Note: the PDK is modified. The flow below ran on IHP SG13G2 with a modified .lib file, in which the cells' delays, pin capacitances and power were randomly rescaled. The results are therefore not those of the original IHP SG13G2. The other PDK files (.lef, .gds, wire RC) are unchanged.

==> config.mk <==
export PLATFORM = ihp-sg13g2
export DESIGN_NAME = uart8_receiver
export DESIGN_NICKNAME = d
export VERILOG_FILES = /design/src/rtl/uart8_receiver.sv
export SDC_FILE = /design/constraint.sdc
export NUM_CORES = 1
export LEC_CHECK = 0
export ABC_AREA = 1
export ABC_CLOCK_PERIOD_IN_PS = 1800
export BUFFER_PORTS_ARGS = -buffer_cell sg13g2_buf_2
export CAP_MARGIN = 20
export CORE_MARGIN = 20
export CORE_UTILIZATION = 62
export CTS_BUF_LIST = sg13g2_buf_4 sg13g2_buf_8 sg13g2_buf_16
export DETAILED_ROUTE_END_ITERATION = 7
export HOLD_SLACK_MARGIN = 0.05
export LIB_FILES = /design/modified/sg13g2_stdcell_typ_1p20V_25C.lib
export PLACE_DENSITY = 0.85
export SYNTH_ARGS = -nofsm -noshare
export SYNTH_HDL_FRONTEND = slang
export SYNTH_SLANG_ARGS = --single-unit
==> constraint.sdc <==
create_clock -name clk -period 1.8 [get_ports clk]
set_input_delay 0.36 -clock clk [delete_from_list [all_inputs] [get_ports clk]]
set_output_delay 0.36 -clock clk [all_outputs]
set_load 0.02 [all_outputs]
==> src/rtl/uart8_receiver.sv <==
// 8N1 UART receiver on an OVERSAMPLE x baud clock with a done strobe and framing-error flag.
// Define UART_RX_MAJORITY_VOTE_EN to decide each bit by a 3-sample majority around its centre.
module uart8_receiver #(
  parameter int unsigned OVERSAMPLE = 16
) (
  input  logic       clk,
  input  logic       rst_n,
  input  logic       en,
  input  logic       in,
  output logic       busy,
  output logic       done,
  output logic       err,
  output logic [7:0] out
);

  localparam int unsigned CW = $clog2(OVERSAMPLE);
  localparam logic [CW-1:0] HALF_M1 = CW'(OVERSAMPLE / 2 - 1);
  localparam logic [CW-1:0] FULL_M1 = CW'(OVERSAMPLE - 1);

  localparam logic [2:0] RESET     = 3'd0;
  localparam logic [2:0] IDLE      = 3'd1;
  localparam logic [2:0] START_BIT = 3'd2;
  localparam logic [2:0] DATA_BITS = 3'd3;
  localparam logic [2:0] STOP_BIT  = 3'd4;

  logic          sync1_q, in_sync_q;
  logic [2:0]    state_q, state_d;
  logic [CW-1:0] cnt_q, cnt_d;
  logic [2:0]    bit_idx_q, bit_idx_d;
  logic [7:0]    shift_q, shift_d;
  logic          busy_q, busy_d;
  logic          done_q, done_d;
  logic          err_q, err_d;
  logic [7:0]    out_q, out_d;
  logic          bit_dec;

`ifdef UART_RX_MAJORITY_VOTE_EN
  // Two older samples; together with in_sync_q they form the 3-sample window.
  logic [1:0] hist_q;

  always_ff @(posedge clk or negedge rst_n) begin
    if (!rst_n) hist_q <= '1;
    else        hist_q <= {hist_q[0], in_sync_q};
  end

  always_comb begin
    bit_dec = (in_sync_q & hist_q[0]) | (in_sync_q & hist_q[1]) | (hist_q[0] & hist_q[1]);
  end
`else
  always_comb begin
    bit_dec = in_sync_q;
  end
`endif

  always_comb begin
    state_d   = state_q;
    cnt_d     = cnt_q;
    bit_idx_d = bit_idx_q;
    shift_d   = shift_q;
    busy_d    = busy_q;
    done_d    = 1'b0;
    err_d     = err_q;
    out_d     = out_q;
    case (state_q)
      RESET: begin
        busy_d = 1'b0;
        cnt_d  = '0;
        if (en && in_sync_q) state_d = IDLE;
      end
      IDLE: begin
        if (!in_sync_q) begin
          cnt_d   = '0;
          state_d = START_BIT;
        end
      end
      START_BIT: begin
        cnt_d = cnt_q + 1'b1;
        if (cnt_q == HALF_M1) begin
          if (bit_dec) begin
            state_d = IDLE;
          end else begin
            busy_d    = 1'b1;
            err_d     = 1'b0;
            cnt_d     = '0;
            bit_idx_d = '0;
            state_d   = DATA_BITS;
          end
        end
      end
      DATA_BITS: begin
        cnt_d = cnt_q + 1'b1;
        if (cnt_q == FULL_M1) begin
          shift_d[bit_idx_q] = bit_dec;
          cnt_d              = '0;
          bit_idx_d          = bit_idx_q + 3'd1;
          if (bit_idx_q == 3'd7) state_d = STOP_BIT;
        end
      end
      STOP_BIT: begin
        cnt_d = cnt_q + 1'b1;
        if (cnt_q == FULL_M1) begin
          done_d = 1'b1;
          busy_d = 1'b0;
          if (bit_dec) begin
            out_d   = shift_q;
            err_d   = 1'b0;
            state_d = IDLE;
          end else begin
            err_d   = 1'b1;
            state_d = RESET;
          end
        end
      end
      default: state_d = RESET;
    endcase
    // Disable wins over any decision taken this cycle; the last result is kept.
    if (!en) begin
      state_d = RESET;
      busy_d  = 1'b0;
      done_d  = 1'b0;
      err_d   = err_q;
      out_d   = out_q;
    end
  end

  always_ff @(posedge clk or negedge rst_n) begin
    if (!rst_n) begin
      sync1_q   <= 1'b1;
      in_sync_q <= 1'b1;
      state_q   <= RESET;
      cnt_q     <= '0;
      bit_idx_q <= '0;
      shift_q   <= '0;
      busy_q    <= 1'b0;
      done_q    <= 1'b0;
      err_q     <= 1'b0;
      out_q     <= '0;
    end else begin
      sync1_q   <= in;
      in_sync_q <= sync1_q;
      state_q   <= state_d;
      cnt_q     <= cnt_d;
      bit_idx_q <= bit_idx_d;
      shift_q   <= shift_d;
      busy_q    <= busy_d;
      done_q    <= done_d;
      err_q     <= err_d;
      out_q     <= out_d;
    end
  end

  assign busy = busy_q;
  assign done = done_q;
  assign err  = err_q;
  assign out  = out_q;

endmodule

==> ihp-sg13g2_excerpts/config.mk <==
# Excerpt of ihp-sg13g2/config.mk
# A value set with ?= is a default, which the design's own settings replace.
export DONT_USE_CELLS += \
sg13g2_lgcp_1 \
sg13g2_sighold \
sg13g2_slgcp_1 \
sg13g2_dfrbp_2
export IO_PLACER_V ?= Metal2
export IO_PLACER_H ?= Metal3
export MIN_ROUTING_LAYER    ?= Metal2
export MAX_ROUTING_LAYER    ?= Metal5
==> ihp-sg13g2_excerpts/tech.lef <==
# Excerpt of ihp-sg13g2/lef/sg13g2_tech.lef
LAYER Metal2
  TYPE ROUTING ;
  DIRECTION VERTICAL ;
  PITCH 0.48 ;
  WIDTH 0.20 ;
END Metal2
LAYER Metal3
  TYPE ROUTING ;
  DIRECTION HORIZONTAL ;
  PITCH 0.42 ;
  WIDTH 0.20 ;
END Metal3
LAYER Metal4
  TYPE ROUTING ;
  DIRECTION VERTICAL ;
  PITCH 0.48 ;
  WIDTH 0.20 ;
END Metal4
LAYER Metal5
  TYPE ROUTING ;
  DIRECTION HORIZONTAL ;
  PITCH 0.42 ;
  WIDTH 0.20 ;
END Metal5
# Excerpt of ihp-sg13g2/lef/sg13g2_stdcell.lef
SITE CoreSite
  CLASS CORE ;
  SIZE 0.48 BY 3.78 ;
END CoreSite
==> ihp-sg13g2_excerpts/setRC.tcl <==
# Excerpt of ihp-sg13g2/setRC.tcl
# Resistance in kohm and capacitance in pF, per um of wire. Final timing uses extracted values instead.
set_layer_rc -layer Metal2 -resistance 2.53519E-03 -capacitance 1.69121E-04
set_layer_rc -layer Metal3 -resistance 1.54329E-03 -capacitance 1.82832E-04
set_layer_rc -layer Metal4 -resistance 6.31424E-04 -capacitance 1.66454E-04
set_layer_rc -layer Metal5 -resistance 6.84051E-04 -capacitance 8.57431E-05
set_wire_rc -signal -resistance 2.07259E-03 -capacitance 1.73072E-04
set_wire_rc -clock -resistance 2.48603E-03 -capacitance 1.44812E-04
==> ihp-sg13g2_excerpts/modified/cells.lib <==
/* modified .lib: these are not the original PDK's values */
/* An excerpt, not the whole library; the values are the modified ones that the flow read. Cells:
   for some kinds of gate, the type with the most total area after synthesis (run 1). Some cells of
   the worst setup path after synthesis (run 1) are included. Some of that path's arcs have their
   delay table, with only the index points near the path's slews and loads. Where several tables fit
   an arc's edges, the slowest sets its delay; tables that set no delay on this path are left out.
   Further tables are examples, with their first few index points only. Other cells, attributes and
   tables are omitted. */
/* /design/modified/sg13g2_stdcell_typ_1p20V_25C.lib (modified) */
library (sg13g2_stdcell_typ_1p20V_25C) {
  delay_model : table_lookup;
  capacitive_load_unit (1,pf);
  leakage_power_unit : "1pW";
  time_unit : "1ns";
  voltage_unit : "1V";
  input_threshold_pct_fall : 50;
  input_threshold_pct_rise : 50;
  nom_voltage : 1.2;
  output_threshold_pct_fall : 50;
  output_threshold_pct_rise : 50;
  slew_lower_threshold_pct_fall : 20;
  slew_lower_threshold_pct_rise : 20;
  slew_upper_threshold_pct_fall : 80;
  slew_upper_threshold_pct_rise : 80;
  power_lut_template (POWER_7x7ds1) {
    variable_1 : input_transition_time;
    variable_2 : total_output_net_capacitance;
  }
  lu_table_template (TIMING_DELAY_7x7ds1) {
    variable_1 : input_net_transition;
    variable_2 : total_output_net_capacitance;
  }
  power_lut_template (passive_POWER_7x1ds1) {
    variable_1 : input_transition_time;
  }
  cell (sg13g2_a21oi_1) {
    area : 9.072;
    cell_leakage_power : 160.268;
    pin (Y) {
      direction : "output";
      function : "!((A1*A2)+B1)";
    }
    pin (A1) {
      direction : "input";
      capacitance : 0.00217002;
      rise_capacitance : 0.00214986;
      fall_capacitance : 0.00219018;
    }
    pin (A2) {
      direction : "input";
      capacitance : 0.00219563;
      rise_capacitance : 0.00222899;
      fall_capacitance : 0.00216228;
    }
    pin (B1) {
      direction : "input";
      capacitance : 0.00207237;
      rise_capacitance : 0.00212314;
      fall_capacitance : 0.00202161;
    }
  }
  cell (sg13g2_a21oi_2) {
    area : 14.5152;
    pin (Y) {
      direction : "output";
      function : "!((A1*A2)+B1)";
      timing () {
        related_pin : "B1";
        timing_sense : negative_unate;
        timing_type : combinational;
        when : "(A1 * !A2)";
        cell_rise (TIMING_DELAY_7x7ds1) {
          index_1 ("0.0186, 0.0966");
          index_2 ("0.001, 0.0468");
          values ( \
            "0.0345713, 0.15239", \
            "0.0568067, 0.182693" \
          );
        }
      }
    }
    pin (A1) {
      direction : "input";
      capacitance : 0.00418539;
      rise_capacitance : 0.00414584;
      fall_capacitance : 0.00422493;
    }
    pin (A2) {
      direction : "input";
      capacitance : 0.0043778;
      rise_capacitance : 0.00444338;
      fall_capacitance : 0.00431222;
    }
    pin (B1) {
      direction : "input";
      capacitance : 0.00406088;
      rise_capacitance : 0.00416279;
      fall_capacitance : 0.00395896;
    }
  }
  cell (sg13g2_buf_8) {
    area : 23.5872;
    cell_leakage_power : 1066.74;
    pin (X) {
      direction : "output";
      function : "A";
      timing () {
        related_pin : "A";
        timing_sense : positive_unate;
        timing_type : combinational;
        cell_rise (TIMING_DELAY_7x7ds1) {
          index_1 ("0.0186, 0.0966, 0.174");
          index_2 ("0.001, 0.1872");
          values ( \
            "0.0553117, 0.127424", \
            "0.0927417, 0.166018", \
            "0.117093, 0.192313" \
          );
        }
      }
    }
    pin (A) {
      direction : "input";
      capacitance : 0.00788052;
      rise_capacitance : 0.00801214;
      fall_capacitance : 0.0077489;
    }
  }
  cell (sg13g2_dfrbpq_1) {
    area : 48.9888;
    cell_leakage_power : 377.782;
    pin (Q) {
      direction : "output";
      function : "IQ";
      timing () {
        related_pin : "CLK";
        timing_sense : non_unate;
        timing_type : rising_edge;
        cell_fall (TIMING_DELAY_7x7ds1) {
          index_1 ("0.0186, 0.0966, 0.174");
          index_2 ("0.001, 0.0234, 0.039");
          values ( \
            "0.208285, 0.282309, 0.329037", \
            "0.259057, 0.333252, 0.380164", \
            "0.293189, 0.367344, 0.414206" \
          );
        }
      }
    }
    pin (CLK) {
      direction : "input";
      capacitance : 0.00238192;
      rise_capacitance : 0.00255364;
      fall_capacitance : 0.00218159;
      internal_power () {
        rise_power (passive_POWER_7x1ds1) {
          index_1 ("0.0186, 0.0966");
          values ( \
            "0.00916884, 0.00884821" \
          );
        }
      }
    }
    pin (D) {
      direction : "input";
      capacitance : 0.00122087;
      rise_capacitance : 0.0012122;
      fall_capacitance : 0.00122956;
    }
    pin (RESET_B) {
      direction : "input";
      capacitance : 0.00437453;
      rise_capacitance : 0.00438307;
      fall_capacitance : 0.00436741;
    }
    ff (IQ,IQN) {
      clear : "RESET_B'";
      clocked_on : "CLK";
      next_state : "D";
    }
  }
  cell (sg13g2_inv_1) {
    area : 5.4432;
    cell_leakage_power : 86.3144;
    pin (Y) {
      direction : "output";
      function : "!(A)";
    }
    pin (A) {
      direction : "input";
      capacitance : 0.00283878;
      rise_capacitance : 0.00289001;
      fall_capacitance : 0.00278755;
    }
  }
  cell (sg13g2_inv_2) {
    area : 7.2576;
    pin (Y) {
      direction : "output";
      function : "!(A)";
      timing () {
        related_pin : "A";
        timing_sense : negative_unate;
        timing_type : combinational;
        cell_rise (TIMING_DELAY_7x7ds1) {
          index_1 ("0.0186, 0.0966");
          index_2 ("0.001, 0.0468");
          values ( \
            "0.0244981, 0.115494", \
            "0.046119, 0.173601" \
          );
        }
      }
    }
    pin (A) {
      direction : "input";
      capacitance : 0.00561813;
      rise_capacitance : 0.00571864;
      fall_capacitance : 0.00551762;
    }
  }
  cell (sg13g2_nand2_1) {
    area : 7.2576;
    cell_leakage_power : 95.8698;
    pin (Y) {
      direction : "output";
      function : "!(A*B)";
      internal_power () {
        related_pin : "B";
        rise_power (POWER_7x7ds1) {
          index_1 ("0.0186, 0.0966");
          index_2 ("0.001, 0.0234, 0.039");
          values ( \
            "0.00118925, 0.0012792, 0.00126416", \
            "0.00109625, 0.00119621, 0.00119938" \
          );
        }
      }
    }
    pin (A) {
      direction : "input";
      capacitance : 0.00282821;
      rise_capacitance : 0.00286909;
      fall_capacitance : 0.00278734;
    }
    pin (B) {
      direction : "input";
      capacitance : 0.00291856;
      rise_capacitance : 0.00303411;
      fall_capacitance : 0.002803;
    }
  }
  cell (sg13g2_nand2_2) {
    area : 10.8864;
    pin (Y) {
      direction : "output";
      function : "!(A*B)";
      timing () {
        related_pin : "A";
        timing_sense : negative_unate;
        timing_type : combinational;
        cell_fall (TIMING_DELAY_7x7ds1) {
          index_1 ("0.0186, 0.0966");
          index_2 ("0.001, 0.0468, 0.078");
          values ( \
            "0.0238727, 0.110499, 0.167687", \
            "0.0418512, 0.146101, 0.203984" \
          );
        }
      }
    }
    pin (A) {
      direction : "input";
      capacitance : 0.00547979;
      rise_capacitance : 0.00557054;
      fall_capacitance : 0.00538905;
    }
    pin (B) {
      direction : "input";
      capacitance : 0.00559887;
      rise_capacitance : 0.00583326;
      fall_capacitance : 0.00536447;
    }
  }
  cell (sg13g2_nor2_1) {
    area : 7.2576;
    cell_leakage_power : 133.507;
    pin (Y) {
      direction : "output";
      function : "!(A+B)";
      internal_power () {
        related_pin : "B";
        rise_power (POWER_7x7ds1) {
          index_1 ("0.0186, 0.0966, 0.174");
          index_2 ("0.001, 0.0234, 0.039");
          values ( \
            "0.00184645, 0.0021918, 0.00219388", \
            "0.00177749, 0.00198243, 0.00201179", \
            "0.00190487, 0.00196415, 0.00197988" \
          );
        }
      }
    }
    pin (A) {
      direction : "input";
      capacitance : 0.00209807;
      rise_capacitance : 0.0020784;
      fall_capacitance : 0.00211773;
    }
    pin (B) {
      direction : "input";
      capacitance : 0.00201415;
      rise_capacitance : 0.00206501;
      fall_capacitance : 0.00196328;
    }
  }
  cell (sg13g2_nor2_2) {
    area : 10.8864;
    pin (Y) {
      direction : "output";
      function : "!(A+B)";
      timing () {
        related_pin : "A";
        timing_sense : negative_unate;
        timing_type : combinational;
        cell_rise (TIMING_DELAY_7x7ds1) {
          index_1 ("0.0186, 0.0966");
          index_2 ("0.001, 0.0234");
          values ( \
            "0.0338794, 0.0913346", \
            "0.0539462, 0.117732" \
          );
        }
      }
    }
    pin (A) {
      direction : "input";
      capacitance : 0.00400429;
      rise_capacitance : 0.00397274;
      fall_capacitance : 0.00403584;
    }
    pin (B) {
      direction : "input";
      capacitance : 0.00386698;
      rise_capacitance : 0.00396827;
      fall_capacitance : 0.00376568;
    }
  }
  cell (sg13g2_o21ai_1) {
    area : 9.072;
    cell_leakage_power : 124.107;
    pin (Y) {
      direction : "output";
      function : "!((A1+A2)*B1)";
      timing () {
        related_pin : "A1";
        timing_sense : negative_unate;
        timing_type : combinational;
        cell_rise (TIMING_DELAY_7x7ds1) {
          index_1 ("0.0186, 0.0966, 0.174");
          index_2 ("0.001, 0.0234, 0.039");
          values ( \
            "0.0735256, 0.24599, 0.364082", \
            "0.104883, 0.281635, 0.400039", \
            "0.125272, 0.312142, 0.430979" \
          );
        }
      }
    }
    pin (A1) {
      direction : "input";
      capacitance : 0.00289953;
      rise_capacitance : 0.00297919;
      fall_capacitance : 0.00281987;
    }
    pin (A2) {
      direction : "input";
      capacitance : 0.00287292;
      rise_capacitance : 0.00303368;
      fall_capacitance : 0.00271215;
    }
    pin (B1) {
      direction : "input";
      capacitance : 0.00276028;
      rise_capacitance : 0.00283767;
      fall_capacitance : 0.00268289;
    }
  }
}
# results with the modified .lib
== Yosys cells after proc, flatten, opt, wreduce, memory -nomap -nowiden ==
Cells that the tools add are included.
Widths: inputs -> output; s select.

* Register bits: 31
* Bits in writable memories: 0
* Memories: 0
* Output and inout bits: 11
* Logic and storage cells: 82
* Bits of input ports: 4
* Bits in read-only memories: 0
* Bits in latches: 0

* $lt $le $gt $ge: 2
* Shift operators: 0
* $add $sub $neg: 2
* $mul: 0
* Reduce and logical (&&, ||, !) cells: 13
* Mux-type cells: 35
* Divide/modulo/power cells: 0
* Equal/unequal tests: 20
* Bitwise operators: 0

{| class="wikitable"
|+ Operators with widths
! kind !! number
|-
| $mux 3 || 10
|-
| $ne 3x3->1 const B || 7
|-
| $pmux 4 s5 || 1
|-
| $mux 4 || 4
|-
| $pmux 3 s5 || 1
|-
| $mux 1 || 13
|-
| $reduce_and 4->1 || 3
|-
| $ne 2x2->1 const B || 5
|-
| $bwmux 8 || 1
|-
| $eq 3x2->1 const B || 2
|-
| $eq 3x3->1 const B || 2
|-
| $pmux 3 s2 || 1
|-
| $reduce_and 6->1 || 1
|-
| $reduce_and 5->1 || 1
|-
| $reduce_bool 5->1 || 1
|-
| $add 4x1->4 const B || 1
|-
| $eq 4x3->1 const B || 1
|-
| $eq 4x4->1 const B || 1
|-
| $lt 3x4->1 const B || 1
|-
| $ne 4x1->1 const B || 1
|-
| $reduce_and 2->1 || 2
|-
| $reduce_bool 2->1 || 2
|-
| $add 3x1->3 const B || 1
|-
| $demux 1 s3 || 1
|-
| other kinds (7) || 8
|}

== Logic depth before layout (Yosys ltp) ==
Gate-level depths: netlist (run 1).

* Depth in word-level cells: 5
* Gate-level depth with buffers: 9
* Gate-level depth less buffers: 8

== Worst setup path after synthesis (run 1) ==
Ideal clock, no wire load.

* Path type: register to register
* Start: reg state_q[0]
* End: reg out_q[6] (netlist: out[6])
* Clock period less this slack: 971 ps
* Stages on the path, launching flop included: 9
* Required time: 1640 ps
* Buffers on the path: 1
* Path slack: 829 ps
* Data arrival time: 811 ps
* Setup time: 160 ps
* Path through: dfrbpq_1 -> nor2_2 -> nand2_2 -> inv_2 -> nand3_1 -> nor2_2 -> buf_8 -> nor2_2 -> a21oi_2

* Cells in the longest elaborated chain, start to end: 2

{| class="wikitable"
|+ RTL lines
! element !! line !! RTL
|-
| start, declared || 27 || <nowiki>logic [2:0] state_q, state_d;</nowiki>
|-
| start signal, assigned || 141 || <nowiki>state_q <= state_d;</nowiki>
|-
| $eq 3x3->1 || 64 || <nowiki>case (state_q)</nowiki>
|-
| $reduce_and 4->1 (no line) || - ||
|-
| end signal, assigned || 148 || <nowiki>out_q <= out_d;</nowiki>
|-
| end, declared || 34 || <nowiki>logic [7:0] out_q, out_d;</nowiki>
|}

No other way between the ends.
A chain may end at the register's enable or synchronous reset.

== Final worst setup path (run 1) ==
* Start: reg state_q[0]
* End: reg out_q[1] (netlist: out[1])

The elaborated chain is that of the path after synthesis.

== Use of the excerpt's cells after synthesis (run 1) ==
{| class="wikitable"
|+ Instances and area
! cell !! number !! area of all instances (µm²)
|-
| dfrbpq_1 || 31 || 1518.7
|-
| nor2_1 || 37 || 268.5
|-
| nand2_1 || 30 || 217.7
|-
| a21oi_1 || 23 || 208.7
|-
| inv_1 || 26 || 141.5
|-
| nor2_2 || 6 || 65.3
|-
| a21oi_2 || 2 || 29.0
|-
| buf_8 || 1 || 23.6
|-
| nand2_2 || 2 || 21.8
|-
| o21ai_1 || 2 || 18.1
|-
| inv_2 || 2 || 14.5
|-
| types not in the excerpt (9) || 35 || 337.3
|-
| all cells || 197 || 2864.8
|}

== Worst setup path after synthesis (run 1), arc by arc ==
Ideal clock, no wire load.

* Path type: register to register
* Clock arrival at the launching flip-flop: 0.0000 ns

{| class="wikitable"
|+ Arc by arc
! cell !! arc !! edges !! slew at the input (ns) !! fanout !! output load (pF) !! arc delay (ns) !! arrival at the output (ns)
|-
| dfrbpq_1 || CLK->Q || rise->fall || 0.0000 || 7 || 0.0196 || 0.2575 || 0.2575
|-
| nor2_2 || A->Y || fall->rise || 0.0914 || 4 || 0.0134 || 0.0878 || 0.3452
|-
| nand2_2 || A->Y || rise->fall || 0.0710 || 6 || 0.0180 || 0.0726 || 0.4178
|-
| inv_2 || A->Y || fall->rise || 0.0622 || 2 || 0.0061 || 0.0489 || 0.4668
|-
| nand3_1 || B->Y || rise->fall || 0.0385 || 2 || 0.0066 || 0.0809 || 0.5476
|-
| nor2_2 || B->Y || fall->rise || 0.0770 || 7 || 0.0204 || 0.0983 || 0.6459
|-
| buf_8 || A->X || rise->rise || 0.0921 || 10 || 0.0302 || 0.1021 || 0.7480
|-
| nor2_2 || B->Y || rise->fall || 0.0314 || 1 || 0.0040 || 0.0232 || 0.7712
|-
| a21oi_2 || B1->Y || fall->rise || 0.0342 || 1 || 0.0012 || 0.0396 || 0.8107
|}

* Data arrival time: 0.8107 ns
* Required time: 1.6398 ns
* Path slack: 0.8291 ns

# results with the modified .lib
==> metrics.md, run 1 <==
| Metric | Value |
|---|---|
| Initial antenna violation count | 0 |
| Mapped Avg Cell Area | roughly 15 um2 |
| Worst path cell trace | nor2_2 -> nand2_2 -> inv_2 -> nand3_1 -> nor2_2 -> buf_1 -> nor2_1 -> a21oi_1 |
| P_leak | 121 nW |
| Slowest stage delay, CP | 320 ps |
| Synth Instances | 197 |
| DRC viols | 0 |
| Grt ovf | 0 |
| Reg2Reg Setup Slack | between 500 and 600 ps |
| DR WL/cell | 20.3 um |
| Tap cells | 0 |
| Fmax | between 800 and 900 MHz |
| Worst IR Drop VDD | between 3000 and 4000 uV |
| Worst Hold Class | reg -> reg |
| Max Cap Viol | 0 |
| Final min period | around 1200 ps |
| Status | finished clean |
| Final instance area | about 3200 um2 |
| Gr usage total | under 10% |
| Share of cells above drive strength 1 | between 15 and 20% |
| Die W | about 110 um |
| Crit path DAT | between 1000 and 1500 ps |
| Period utilisation layout | between 60 and 70% |
| Antenna Violating Nets Remaining | 0 |
| Warnings, synthesis | 1 |
| Largest net degree at the start of global routing | 9 |
| Most frequent cells in the layout | nor2_1 (37), dfrbpq_1 (31), nand2_1 (30) |
| PortBufs | 14 |
| Gpl congestion | ~0.47 |
| Global-route wire length before repair | 7460 um |
| Post-cts sizing count | 0 |
| Die H | 108 um |
| Critical Path Source Type | flop |
| CP endpoint kind | flop |
| Fill cell count | around 210 |
| Inserted Clock Buffers | 9 |
| Die area | roughly 12000 um2 |
| Fraction of the yosys area taken by sequential cells | between 50% and 60% |
| Root buf cell | buf_4 |
| Reg2reg end | out[1] |
| CTS clk-pin slew, worst paths | ~40 ps |
| R2R depth | 8 |
| Latest clock arrival within the worst-skew pair | roughly 210 ps |
| Core region area | 4350 um2 |
| Area delta synth->final | 10.1% |
| Vias in the first global route | ~1300 |
| Hold Path End | bit_dec |
| Skew final | 4.17 ps |
| Count of final setup violators | 0 |
| #FFs+latches synth | 31 |
| Detailed placement HPWL | 3500 um |
| Final nets | around 230 |
| Data required time of the critical path | about 1800 ps |
| CP Max Fanout | 8 |
| CP max-delay cell | dfrbpq_1 |
| Setup CP Type | reg -> reg |
| CTS tree | done |
| Post-CTS Setup Repair Bufs | 0 |
| Pins over their fanout limit | 0 |
| Slew Viols, Final | 0 |
| Drt first pass iters | 4 |
| Cell Rows | 17 |
| RSZ-0062 raised after global routing | false |
| Worst slew pin tran | 186 ps |
| DR vias | approximately 1400 |
| Placed Area | around 3000 um2 |
| Worst Min Path Start | sync1_q |
| Pwr dens | 438 nW/um2 |
| Commonest non-fill, non-tap cell in the layout | nor2_1 |
| Clock Path Buffers | 2 |
| Starting density of the core | between 60% and 70% |
| Net count after synthesis | between 200 and 250 |
| Headroom to the max-slew limit | 92.6% |
| Mean number of vias per cell | 6.00 |
| Hold Buf Count CTS | 0 |
| Hold Crit Depth | 0 |
| Antenna cells | 0 |
| Final setup TNS | 0 ps |
| Final Hold Fails | 0 |
| Clock sink count | 31 |
| Total wire length | 4600 um |
| Drt initial violations | slightly below 90 |
| CP most frequent cell | nor2_2 |
| Syn Std Cell Area | roughly 2900 um2 |
| Netlist cell types | 20 |
| Worst flop-to-flop path startpoint | state_q[0] |
| I/O pin count | 15 |
| H-tree depth | 3 |
## flip-flops by register name (all words and copies together), names as in the netlist
register,flops
out,8
shift_q,8
cnt_q,4
bit_idx_q,3
state_q,3
bit_dec,1
busy,1
done,1
err,1
sync1_q,1
## kinds of logic after synthesis
| family | synth area share [%] |
|---|---|
| buffers and inverters | 6.78 |
| and+or+nand+nor | 29.8 |
| AOI/OAI and AO/OA | 10.4 |
| DFF | 53.0 |
## cells in the mapped netlist
library cell	n	area share [%]
nor2_1	37	9.4
dfrbpq_1	31	53
nand2_1	30	7.6
inv_1	26	4.9
a21oi_1	23	7.3
nand3_1	12	3.8
nor2_2	6	2.3
nor3_1	6	1.9
a22oi_1	4	1.5
nor4_1	4	1.5
nand2b_1	3	0.95
a21oi_2	2	1.0
buf_1	2	0.51
inv_2	2	0.51
nand2_2	2	0.76
nor2b_1	2	0.63
o21ai_1	2	0.63
buf_8	1	0.82
nand4_1	1	0.38
nor3_2	1	0.57
## area by class of cell
class,instances,area (um2),share of cell area (%)
Multi-Input combinational cell,135,1150,36.5
Timing Repair Buffer,23,192,6.10
Inverter,28,156,4.95
Clock inverter,1,5.44,0.173
Sequential cell,31,1520,48.1
Clock buffer,9,131,4.14
## worst max-delay path: cells and delay by family, from the launching register on
family	cells	cell delay, ps
compound gates	1	50
buf+inv	2	210
flops	1	320
simple gates	5	490
## worst max path at each step
stage | start | slack, ps | cells after the start | to
detailed placement | state_q[0] | 620 | 8 | out[1]
floorplan | state_q[0] | 830 | 8 | out[6]
global route | state_q[0] | 440 | 8 | out[1]
CTS | state_q[0] | 570 | 8 | out[6]
global placement | rst_n | 700 | 3 | shift_q[5]
finish | state_q[0] | 580 | 8 | out[1]
## through the flow
| step | worst slack [ps] | util (%) | hold WS (ps) | std cells | power [mW] |
|---|---|---|---|---|---|
| floorplan | 829 | - | 249 | 197 | 1.05 |
| global placement | 697 | 69.4 | 252 | 217 | 1.10 |
| detailed placement | 622 | 69.4 | 254 | 217 | 1.13 |
| CTS | 572 | 72.5 | 267 | 227 | 1.39 |
| global route | 443 | 72.5 | 260 | 227 | 1.46 |
| finish | 576 | 72.5 | 265 | 227 | 1.38 |
## report_power, final
part,internal [mW],switching (mW),total (mW)
Sequential,0.840,0.0330,0.873
Clock,0.117,0.140,0.258
Combinational,0.0741,0.179,0.253
Total,1.03,0.352,1.38
## per-layer routing
layer	GRT usage, %	vias to the layer above	wire (um)
Metal1	-	721	-
Metal2	16.3	599	2530
Metal3	8.61	43	1880
Metal4	0	0	181
Metal5	0	-	0
Note: power is estimated with default switching activity, not from simulation.
==> run 2: changes to the inputs <==
==> config.mk (replaced) <==
export PLATFORM = ihp-sg13g2
export DESIGN_NAME = uart8_receiver
export DESIGN_NICKNAME = d
export VERILOG_FILES = /design/src/rtl/uart8_receiver.sv
export SDC_FILE = /design/constraint.sdc
export NUM_CORES = 1
export LEC_CHECK = 0
export ABC_AREA = 0
export ABC_CLOCK_PERIOD_IN_PS = 1200
export BUFFER_PORTS_ARGS = -buffer_cell sg13g2_buf_2
export CAP_MARGIN = 20
export CORE_MARGIN = 20
export CORE_UTILIZATION = 58
export CTS_BUF_LIST = sg13g2_buf_4 sg13g2_buf_8 sg13g2_buf_16
export DETAILED_ROUTE_END_ITERATION = 7
export HOLD_SLACK_MARGIN = 0.05
export LIB_FILES = /design/modified/sg13g2_stdcell_typ_1p20V_25C.lib
export PLACE_DENSITY = 0.81
export SYNTH_ARGS = -nofsm -noshare
export SYNTH_HDL_FRONTEND = slang
export SYNTH_SLANG_ARGS = --single-unit
==> constraint.sdc (replaced) <==
create_clock -name clk -period 1.2 [get_ports clk]
set_input_delay 0.24 -clock clk [delete_from_list [all_inputs] [get_ports clk]]
set_output_delay 0.24 -clock clk [all_outputs]
set_load 0.02 [all_outputs]
# results with the modified .lib
==> run 2 against run 1 <==
Against the previous run:
- wire length increased by 2.4%
- largest power group unchanged
- via count down 3.5%
- highest routed layer unchanged
- clock-buffer cell count unchanged
- synthesized cell count down 18%
- worst hold slack got worse by 110 ps
==> metrics.md, run 2 <==
| Metric | Value |
|---|---|
| Status | finished clean |
| Max Cap Viol | 0 (unchanged) |
| Storage cell area | 1530 um2 (+0.60%) |
| Final worst-path setup slack | 46.8 ps (-529 ps) |
| Largest net degree at the start of global routing | 9 (unchanged) |
| Post-synthesis xor/xnor area fraction | 0.519% (+0.52 points) |
| Root buf cell | buf_4 |
| Antenna Violating Nets Remaining | 0 (unchanged) |
| Global-route wire length before repair | 7350 um (-1.4%) |
| Inserted Clock Buffers | 9 (unchanged) |
| Cell Rows | 17 (unchanged) |
| P_leak | 126 nW (+4.4%) |
| Latest clock arrival within the worst-skew pair | 210 ps (about the same) |
| Mean number of vias per cell | 6.38 (+6.3%) |
| I/O pin count | 15 (unchanged) |
| Setup CP Type | reg -> reg |
| Post-layout util | 73.4% (+0.90 points) |
| Mapped Avg Cell Area | 17.4 um2 (+19%) |
| Final min period | 1150 ps (-71.0 ps) |
| Syn Std Cell Area | 2800 um2 (-2.3%) |
| CTS tree | done |
| Gpl congestion | 0.473 (about the same) |
| Synth area leaders | dfrbpq_1 (54%), mux2_1 (9.1%), o21ai_1 (6.5%) |
| Drt first pass iters | 4 (unchanged) |
| Tap cells | 0 (unchanged) |
| Worst Hold Class | in -> reg |
| Placed Area | 3050 um2 (+0.96%) |
| Grt ovf | 0 (unchanged) |
| Starting density of the core | 63.0% (-2.9 points) |
| Netlist cell types | 25 (+25%) |
| H-tree depth | 3 (unchanged) |
| Crit path DAT | 1200 ps (-70 ps) |
| #FFs+latches synth | 31 (unchanged) |
| Critical Path Source Type | flop |
| Synth Instances | 161 (-18%) |
| Commonest cells in the netlist | dfrbpq_1 (31), o21ai_1 (20), mux2_1 (14), nand2_1 (14), nor2_1 (12) |
| Pwr dens | 552 nW/um2 (+26%) |
| Post-synth top area share | 54.3% (+1.3 points) |
| Share of cells above drive strength 1 | 18.9% (+3.1 points) |
| Skew final | 3.32 ps (-0.850 ps) |
| Data required time of the critical path | 1250 ps (-590 ps) |
| Post-synthesis compound-gate area fraction | 12.0% (+1.6 points) |
| Count leader, synth | dfrbpq_1 |
| Warnings, synthesis | 1 (unchanged) |
| Final nets | 211 (-9.1%) |
| CP Max Fanout | 7 (-1) |
| Fill cell count | 190 (-10%) |
| Slew Viols, Final | 0 (unchanged) |
| DRC viols | 0 (unchanged) |
| Multi-input logic area | 1170 um2 (+1.9%) |
| Clock Path Buffers | 2 (unchanged) |
| Detailed placement HPWL | 3440 um (-1.6%) |
| Antenna cells | 0 (unchanged) |
| Vias in the first global route | 1238 (-4.0%) |
| Drt initial violations | 95 (+6.7%) |
| Pins over their fanout limit | 0 (unchanged) |
| DR vias | 1315 (-3.5%) |
| Gr usage total | 5.55% (-0.43 points) |
| Count of final setup violators | 0 (unchanged) |
| Core region area | 4440 um2 (+2.1%) |
| Total Power | 1.80 mW (+30%) |
| Clock sink count | 31 (unchanged) |
| Largest family of logic cells by synthesized area | simple AND/OR/NAND/NOR gates |
| Worst IR Drop VDD | 2900 uV (-25%) |
| Total wire length | 4710 um (+2.4%) |
| Die H | 109 um (+1.4%) |
| Pre-CTS setup slack | 5.27 ps (-617 ps) |
| Most frequent cells in the layout | dfrbpq_1 (26), buf_1 (22), o21ai_1 (20) |
| Final Hold Fails | 0 (unchanged) |
| Period utilisation layout | 96.1% (+28 points) |
| Top_reg_cell synth | dfrbpq_1 |
| Post-synth top area cell | dfrbpq_1 |
| DR WL/cell | 22.9 um (+13%) |
| CP endpoint kind | flop |
| Commonest non-fill, non-tap cell in the layout | dfrbpq_1 |
| Headroom to the max-slew limit | 92.3% (-0.29 points) |
| Simple-gate share of the synthesized area | 20.1% (-9.7 points) |
| Area delta synth->final | 16.6% |
| Initial antenna violation count | 0 (unchanged) |
| Fraction of the yosys area taken by sequential cells | 54.3% (+1.3 points) |
| Final hold slack | 159 ps (-106 ps) |
| Die area | 12000 um2 (+2.8%) |
| Worst slew pin tran | 193 ps (+7.23 ps) |
| Die W | 109 um (+1.4%) |
| CTS clk-pin slew, worst paths | 40 ps (about the same) |
| Final instance area | 3260 um2 (+3.4%) |
| Mux contribution to synthesized area | 9.08% (+9.1 points) |
| Net count after synthesis | 165 (-18%) |
| PortBufs | 14 (unchanged) |
| Fmax | 867 MHz (+6.2%) |
-- run 2: cell type report --
| class | count | area share (%) |
|---|---|---|
| flip-flops and latches | 31 | 46.8 |
| multi-input cells | 114 | 36.0 |
| repair buffers | 42 | 11.5 |
| clock buffers | 9 | 4.00 |
| inverters | 9 | 1.50 |
| clock inverters | 1 | 0.167 |
-- run 2: cells by family after synthesis --
family	Yosys count
XOR/XNOR	1
AND/OR/NAND/NOR	64
multiplexers	14
buffers and inverters	16
AO/OA/AOI/OAI	35
flip-flops	31
-- run 2: per-stage QoR --
stage,instances,TNS [ps]
6_report,206,0
5_1_grt,206,-99.3
4_1_cts,201,0
3_5_place_dp,191,0
3_3_place_gp,191,0
2_1_floorplan,161,0
-- run 2: repair_timing --
item	in CTS	in global routing
gates resized for setup	1	11
hold buffers	0	0
endpoints found under the setup margin	1	14
setup buffers	0	5
endpoints found under the hold margin	0	0
pin swaps	0	5
-- run 2: worst max-delay path, cell delays in order, from the launching register on --
cell and delay (ps):
dfrbpq_2 310, buf_8 110, nor2b_1 60, o21ai_1 120
nand2_1 60, nor3_1 100, mux2_1 230
-- run 2: metal layers --
| layer | vias to the layer above | wire, um | track usage (%) |
|---|---|---|---|
| Metal2 | 603 | 2470 | 13.8 |
| Metal5 | - | 0 | 0 |
| Metal3 | 42 | 2040 | 8.99 |
| Metal1 | 670 | - | - |
| Metal4 | 0 | 201 | 0 |
-- run 2: worst paths after layout --
kind | from | to | slack (ps) | cells after the start
max reg2reg | state_q[1] | state_q[0] | 50 | 6
min in group asynchronous | rst_n | bit_idx_q[2] | 310 | 1
max in group asynchronous | rst_n | cnt_q[1] | 610 | 2
min reg2reg | sync1_q | bit_dec | 260 | 0
max | state_q[1] | state_q[0] | 50 | 6
min | in | sync1_q | 160 | 2
-- run 2: power by group --
part           internal [mW]  switching, mW  total (mW)
clock                  0.176          0.208       0.384
sequential              1.21         0.0236        1.23
combinational         0.0713          0.117       0.188
==> run 3: changes to the inputs <==
--- a/config.mk
+++ b/config.mk
@@ -10,12 +10,12 @@
 export BUFFER_PORTS_ARGS = -buffer_cell sg13g2_buf_2
 export CAP_MARGIN = 20
 export CORE_MARGIN = 20
-export CORE_UTILIZATION = 58
+export CORE_UTILIZATION = 50
 export CTS_BUF_LIST = sg13g2_buf_4 sg13g2_buf_8 sg13g2_buf_16
 export DETAILED_ROUTE_END_ITERATION = 7
 export HOLD_SLACK_MARGIN = 0.05
 export LIB_FILES = /design/modified/sg13g2_stdcell_typ_1p20V_25C.lib
-export PLACE_DENSITY = 0.81
+export PLACE_DENSITY = 0.71
 export SYNTH_ARGS = -nofsm -noshare
 export SYNTH_HDL_FRONTEND = slang
 export SYNTH_SLANG_ARGS = --single-unit
# results with the modified .lib
==> run 3 against run 2 <==
Against the previous run:
- non-clock buffer count up 2
- via count down 1.1%
- critical endpoint is now out[0]
- worst hold slack worse by 6.5 ps
- cell area down 0.33%
- sequential power about the same
- sequential cell count unchanged
- global-route usage about the same
- highest routed layer unchanged
- die area up 10%
- largest cell class unchanged
- wire length up 2.9%
- critical path depth down 1
- combinational power down 3%
==> metrics.md, run 3 (synthesized netlist as in run 2, its figures left out) <==
| Metric | Value |
|---|---|
| Worst path cell trace | nand4_1 -> buf_2 -> nor3_2 -> buf_8 -> mux2_1 |
| Hold Buf Count CTS | 0 (unchanged) |
| I/O pin count | 15 (unchanged) |
| Commonest non-fill, non-tap cell in the layout | buf_1 |
| Detailed placement HPWL | 3720 um (+7.9%) |
| Non-filler cells, final | 208 (+0.97%) |
| Worst IR Drop VDD | 3500 uV (+21%) |
| Slew Viols, Final | 0 (unchanged) |
| Final nets | 213 (+0.95%) |
| Die W | 115 um (+4.9%) |
| Gpl congestion | 0.473 (about the same) |
| Area delta synth->final | 16.2% |
| CTS tree | done |
| P_leak | 204 nW (+62%) |
| Buf/Inv on CP | 2 (+1) |
| Initial antenna violation count | 0 (unchanged) |
| Pwr dens | 556 nW/um2 (+0.74%) |
| Gr usage total | 5.52% (-0.032 points) |
| Crit path DAT | 1200 ps (about the same) |
| Fmax | 859 MHz (-0.91%) |
| Clock sink count | 31 (unchanged) |
| Cell Rows | 19 (+2) |
| Setup CP Type | reg -> reg |
| Final min period | 1160 ps (+10.6 ps) |
| Data required time of the critical path | 1240 ps (about the same) |
| Slowest stage delay, CP | 270 ps (-40 ps) |
| Die H | 115 um (+4.9%) |
| Metal3 Routed Length | 2160 um (+5.8%) |
| Clock Path Buffers | 2 (unchanged) |
| Max Cap Viol | 0 (unchanged) |
| Critical Path Source Type | flop |
| CP endpoint kind | flop |
| Share of cells above drive strength 1 | 18.8% (-0.18 points) |
| Die area | 13200 um2 (+10%) |
| Final Hold Fails | 0 (unchanged) |
| DR vias | 1301 (-1.1%) |
| CTS clk-pin slew, worst paths | 40 ps (about the same) |
| Grt ovf | 0 (unchanged) |
| Metal4 WL | 214 um (+6.5%) |
| Mean number of vias per cell | 6.25 (-2.0%) |
| Vias in the first global route | 1309 (+5.7%) |
| Worst Hold Class | in -> reg |
| Drt initial violations | 87 (-8.4%) |
| Latest clock arrival within the worst-skew pair | 210 ps (about the same) |
| H-tree depth | 3 (unchanged) |
| Metal2 wire length | 2470 um (+0.32%) |
| Count of final setup violators | 0 (unchanged) |
| CP Max Fanout | 8 (+1) |
| PortBufs | 14 (unchanged) |
| Antenna cells | 0 (unchanged) |
| Largest net degree at the start of global routing | 9 (unchanged) |
| DP Cell Count | 196 (+2.6%) |
| Total wire length | 4850 um (+2.9%) |
| Antenna Violating Nets Remaining | 0 (unchanged) |
| Skew final | 3.52 ps (+0.206 ps) |
| Post-layout util | 60.8% (-13 points) |
| DR WL/cell | 23.3 um (+1.9%) |
| Drt first pass iters | 4 (unchanged) |
| Root buf cell | buf_4 |
| Inserted Clock Buffers | 9 (unchanged) |
| Most frequent cells in the layout | buf_1 (25), dfrbpq_1 (24), o21ai_1 (20) |
| Tap cells | 0 (unchanged) |
| Global-route wire length before repair | 7790 um (+6.0%) |
| Core region area | 5340 um2 (+20%) |
| Pins over their fanout limit | 0 (unchanged) |
| RSZ-0062 raised after global routing | true |
| CP max-delay cell | dfrbpq_2 |
| Headroom to the max-slew limit | 91.8% (-0.53 points) |
| Period utilisation layout | 97.0% (+0.88 points) |
| Starting density of the core | 52.4% (-11 points) |
| Status | finished clean |
| Cell family with most CP delay | simple AND/OR/NAND/NOR gates |
| DRC viols | 0 (unchanged) |
| Worst slew pin tran | 206 ps (+13.3 ps) |
[run 3: cell count changes in the layout (fill, tap and decap cells not counted), sizes merged]
cell	change
buf	+2
[run 3: power breakdown]
part | internal (mW) | switching (mW)
sequential | 1.21 | 0.0290
clock | 0.176 | 0.212
combinational | 0.0683 | 0.115
total | 1.45 | 0.355
[run 3: path summary, 6_finish.rpt]
kind                              end  slack [ps]     start  cells past startpoint
setup / recovery               out[0]          40  cnt_q[2]                      5
hold / removal                sync1_q         150        in                      2
setup reg to reg               out[0]          40  cnt_q[2]                      5
hold reg to reg               bit_dec         260   sync1_q                      0
max in group asynchronous  state_q[1]         610     rst_n                      2
min in group asynchronous  shift_q[0]         290     rst_n                      1
[run 3: repair_timing]
item | 4_1_cts | 5_1_grt
resized for setup | 0 | 12
setup buffers | 0 | 2
endpoints found under the setup margin | 0 | 20
[run 3: metal layers]
| layer | GRT usage (%) | part of all wire, % | vias to the layer above |
|---|---|---|---|
| Metal2 | 13.7 | 51 | 582 |
| Metal4 | 0 | 4.4 | 0 |
| Metal3 | 8.96 | 45 | 47 |
| Metal1 | - | - | 672 |
| Metal5 | 0 | 0 | - |
[run 3: cell type report]
| cell class | instances | area, um2 |
|---|---|---|
| sequential | 31 | 1530 |
| clock inverter | 1 | 5.44 |
| multi-input combinational | 114 | 1170 |
| timing repair buffer | 44 | 368 |
| fill | 277 | 2090 |
| clock buffer | 9 | 131 |
| inverter | 9 | 49.0 |
[run 3: metrics by stage]
stage	setup TNS, ps	setup slack, ps	cell area, um2	power [mW]	hold WS, ps
floorplan	0	99.5	2800	1.34	249
detailed placement	0	27.3	3080	1.42	250
finish	0	36.2	3250	1.81	152
global placement	0	72.6	3080	1.41	253
global route	-41.0	-20.4	3250	1.89	136
CTS	0	9.06	3220	1.81	144
